==> config.mk <==
export PLATFORM = ihp-sg13g2
export DESIGN_NAME = collision_pair_scheduler
export DESIGN_NICKNAME = d
export VERILOG_FILES = /design/src/rtl/collision_pair_scheduler.sv
export SDC_FILE = /design/constraint.sdc
export NUM_CORES = 1
export LEC_CHECK = 0
export BUFFER_PORTS_ARGS = -buffer_cell sg13g2_buf_2
export CAP_MARGIN = 10
export CORE_AREA = 20 20 292 295
export DETAILED_ROUTE_END_ITERATION = 10
export DIE_AREA = 0 0 312 315
export PLACE_DENSITY = 0.85
export SLEW_MARGIN = 40
export SYNTH_ARGS = -nofsm -noshare
export SYNTH_HDL_FRONTEND = slang
export SYNTH_SLANG_ARGS = --single-unit
==> constraint.sdc <==
create_clock -name Clk -period 1.98 [get_ports Clk]
set_clock_uncertainty 0.2 [all_clocks]
set_input_delay 0.594 -clock Clk [delete_from_list [all_inputs] [get_ports Clk]]
set_output_delay 0.594 -clock Clk [all_outputs]
set_load 0.05 [all_outputs]
==> src/rtl/collision_pair_scheduler.sv <==
// Walks every unordered pair of bodies, runs active pairs through the external
// SAT detector and streams colliding pairs out with ready/valid handshaking.
module collision_pair_scheduler #(
  parameter int N_BODIES = 4,
  parameter int IDX_W    = 4
) (
  input  logic                Clk,
  input  logic                Reset_n,
  input  logic                start,
  output logic [IDX_W-1:0]    rd_idx_a,
  output logic [IDX_W-1:0]    rd_idx_b,
  input  logic [192:0]        rd_body_a,
  input  logic [192:0]        rd_body_b,
  output logic [191:0]        det_body_a,
  output logic [191:0]        det_body_b,
  input  logic                det_is_collision,
  output logic                pair_valid,
  input  logic                pair_ready,
  output logic [IDX_W-1:0]    pair_a,
  output logic [IDX_W-1:0]    pair_b,
  output logic                busy,
  output logic                done,
  output logic [N_BODIES-1:0] hit_flags,
  output logic [7:0]          hit_count
);

  typedef enum logic [2:0] {IDLE, ISSUE, EVAL, EMIT, DONE} state_t;

  localparam logic [IDX_W-1:0] LAST_B = IDX_W'(N_BODIES - 1);
  localparam logic [IDX_W-1:0] LAST_A = IDX_W'(N_BODIES - 2);

  state_t           state, state_next;
  logic [IDX_W-1:0] a, b;
  logic             both_active;
  logic             last_pair;
  logic             adv;

  function automatic logic [7:0] sat_inc(input logic [7:0] x);
    return (x == 8'hFF) ? x : x + 8'd1;
  endfunction

  assign both_active = rd_body_a[192] & rd_body_b[192];
  assign last_pair   = (b >= LAST_B) && (a >= LAST_A);
  assign rd_idx_a    = a;
  assign rd_idx_b    = b;

  always_ff @(posedge Clk) begin
    if (!Reset_n) state <= IDLE;
    else          state <= state_next;
  end

  // adv marks the cycle in which the current pair is finished with
  always_comb begin
    state_next = state;
    adv        = 1'b0;
    case (state)
      IDLE:    if (start) state_next = (N_BODIES < 2) ? DONE : ISSUE;
      ISSUE:   if (both_active) state_next = EVAL; else adv = 1'b1;
      EVAL:    if (det_is_collision) state_next = EMIT; else adv = 1'b1;
      EMIT:    if (pair_ready) adv = 1'b1;
      DONE:    state_next = IDLE;
      default: state_next = IDLE;
    endcase
    if (adv) state_next = last_pair ? DONE : ISSUE;
  end

  always_comb begin
    busy       = (state != IDLE);
    done       = (state == DONE);
    pair_valid = (state == EMIT);
    pair_a     = pair_valid ? a : '0;
    pair_b     = pair_valid ? b : '0;
  end

  always_ff @(posedge Clk) begin
    if (!Reset_n) begin
      a          <= '0;
      b          <= IDX_W'(1);
      hit_flags  <= '0;
      hit_count  <= '0;
      det_body_a <= '0;
      det_body_b <= '0;
    end else begin
      if (state == IDLE && start) begin
        a         <= '0;
        b         <= IDX_W'(1);
        hit_flags <= '0;
        hit_count <= '0;
      end
      if (state == ISSUE && both_active) begin
        det_body_a <= rd_body_a[191:0];
        det_body_b <= rd_body_b[191:0];
      end
      if (state == EVAL && det_is_collision) begin
        for (int k = 0; k < N_BODIES; k++) begin
          if (IDX_W'(k) == a || IDX_W'(k) == b) hit_flags[k] <= 1'b1;
        end
        hit_count <= sat_inc(hit_count);
      end
      // lexicographic walk of the upper triangle
      if (adv && !last_pair) begin
        if (b < LAST_B) begin
          b <= b + IDX_W'(1);
        end else begin
          a <= a + IDX_W'(1);
          b <= a + IDX_W'(2);
        end
      end
    end
  end

endmodule

==> impl_metrics.ini <==
[floorplanning]
taps = 0
io_pins = 806
core_um2 = 73900
die_height_um = 315
dieArea_um2 = 98300
rows = 72
initial_utilization_pct = 50.3
die_x_um = 312

[finish]
fin_nets = 3617
drive_gt1_share_pct = 53.3
final_area_um2 = 50300
n_antenna_cell = 0
layout_common_cells = 853 x buf_2, 405 x tiehi, 403 x dfrbpq_1
layout_commonest_cell = buf_2
synthToLayoutAreaGrowth_pct = 35.1

[placed_design]
dp_slack_ps = -552
port_buffers = 801
place_area_um2 = 47400
place_hpwl_mm = 84.7
gp_congestion = 0.661

[pwr]
ir_drop_v = 0.00813
p_leak_nw = 1890
p_per_area_nw_per_um2 = 416
p_total_w = 0.0209

[timing]
fmax_ghz = 0.537
period_share_pct = 94.0
grt_setup_unrepaired = false
worst_pin_slew_ps = 288
drv_fanout = 0
hold_violations = 0
maxSlewHeadroom_pct = 88.5
slew_violations = 0
timing.final.ws_setup_ps = 119
fin_hold_ws_ps = 97.7
setup_viol = 0
period_minus_slack_ps = 1860

[yosys]
synthDistinctLibCells = 34
yosys_warnings = 1
netlist_area_um2 = 37200
synthCells = 1837
yosysSeqAreaShare_pct = 53.3
synth-seq-cells = 405
syn_avg_cell_area_um2 = 20.3

[clocking]
cts_tree = done
htree_levels = 3
cts_max_path_buffers = 3
clock_latency_ps = 360
clk_root_buffer_cell = buf_8
numCtsBuffers = 60
cts_sinks = 405
holdBufCountCts = 0
clk_pin_slew_ps = 30

[routing]
drtIter0Drc = 957
wl_per_cell_um = 31.4
drc = 0
ant_nets = 0
drt_pre_antenna_iters = 4
viasPerCell = 5.28
detail_route.wirelength_mm = 101
vias = 17044

[global_route]
track_usage_pct = 12.9
overflow = 0
grt_pass1_vias = 17776
grt_start_max_net_pins = 9
grt_pass1_wl_mm = 143
grt_antenna_before_repair = 0

[status]
run_status = completed

[run]
drv_cap = 0

[critical_path]
start_kind = flop
worstSetupPathType = reg2out
cp.arrival_ps = 1070
cp-end-kind = output pin
cp_max_fo = 7
crit_required_ps = 1190

[worst_hold_path]
hp-class = reg2reg
==> what timing repair did <==
item	in CTS	in global routing
setup endpoints to repair	28	18
setup buffers	1	2
resized for setup	14	6
==> worst paths after layout <==
kind | slack [ps] | endpoint | from | cells after the start
worst max-delay path | 120 | pair_a[1] | state[0]$_SDFFE_PN0P_ | 4
worst min-delay path | 100 | hit_flags[3]$_SDFF_PN0_ | hit_flags[3]$_SDFF_PN0_ | 2
worst max register to register | 170 | det_body_b[44]$_SDFFE_PN0P_ | state[1]$_SDFFE_PN0P_ | 11
worst min register to register | 100 | hit_flags[3]$_SDFF_PN0_ | hit_flags[3]$_SDFF_PN0_ | 2
==> worst max-delay path: stages (launching register included) <==
cell and delay [ps]:
dfrbpq_2 180, nor2b_2 100, and2_2 180, and2_1 120, buf_4 130
==> logic make-up (layout without fill, tap and decap cells) <==
family | after synthesis | in the layout | share of synthesized area, %
simple gates | 842 | 842 | 22.2
xor+xnor | 2 | 2 | 0.0780
flops | 405 | 405 | 53.3
buf+inv | 163 | 1149 | 8.75
compound gates | 422 | 422 | 15.6
other cells | 2 | 409 | 0.0390
mux | 1 | 1 | 0.0487
==> synth_stat cells, drive strengths merged <==
library cell,n,area share [%]
dfrbpq,405,53
a21oi,399,15
nand2,397,11
nand2b,389,9.5
buf,152,8.6
o21ai,16,0.39
inv,11,0.16
and2,10,0.24
nand3,9,0.22
nor3,9,0.24
nor2,7,0.14
nor4,6,0.18
a22oi,4,0.12
and3,3,0.10
nor2b,3,0.073
or2,3,0.073
a21o,2,0.068
nand3b,2,0.068
nand4,2,0.058
a221oi,1,0.039
mux2,1,0.049
or3,1,0.034
or4,1,0.039
tiehi,1,0.019
tielo,1,0.019
xnor2,1,0.039
xor2,1,0.039
==> flip-flops by register name, summed over array words and instances (netlist names) <==
register	flops
rd_idx_a	4
hit_flags	4
det_body_a	192
hit_count	8
det_body_b	192
state	3
rd_idx_b	2
==> cell type report <==
class	count	area [µm²]
clock buffer	66	2780
fill	3301	23600
inverter	11	59.9
multi-input combinational	1267	14100
sequential	405	19800
tie	409	2970
timing repair buffer	1072	10500
==> metal layers <==
| metal | share of wire [%] | track usage (%) | wire, µm |
|---|---|---|---|
| Metal2 | 52 | 31.8 | 52600 |
| Metal3 | 45 | 20.8 | 45400 |
| Metal4 | 3.4 | 0.363 | 3500 |
| Metal5 | 0 | 0 | 0 |
==> where the power goes <==
group	internal, W	switching (W)
clock	0.00445	0.00243
combinational	0.000979	0.00147
sequential	0.0115	0.000130
==> per-stage QoR <==
| step | std cells | util [%] | TNS [ps] |
|---|---|---|---|
| 2_1_floorplan | 2244 | - | 0 |
| 3_3_place_gp | 3151 | 64.0 | -1360 |
| 3_5_place_dp | 3161 | 64.1 | -58690 |
| 4_1_cts | 3228 | 68.0 | -0.974 |
| 5_1_grt | 3230 | 68.0 | 0 |
| 6_report | 3230 | 68.0 | 0 |
No activity file was read; power rests on OpenSTA's default activity.
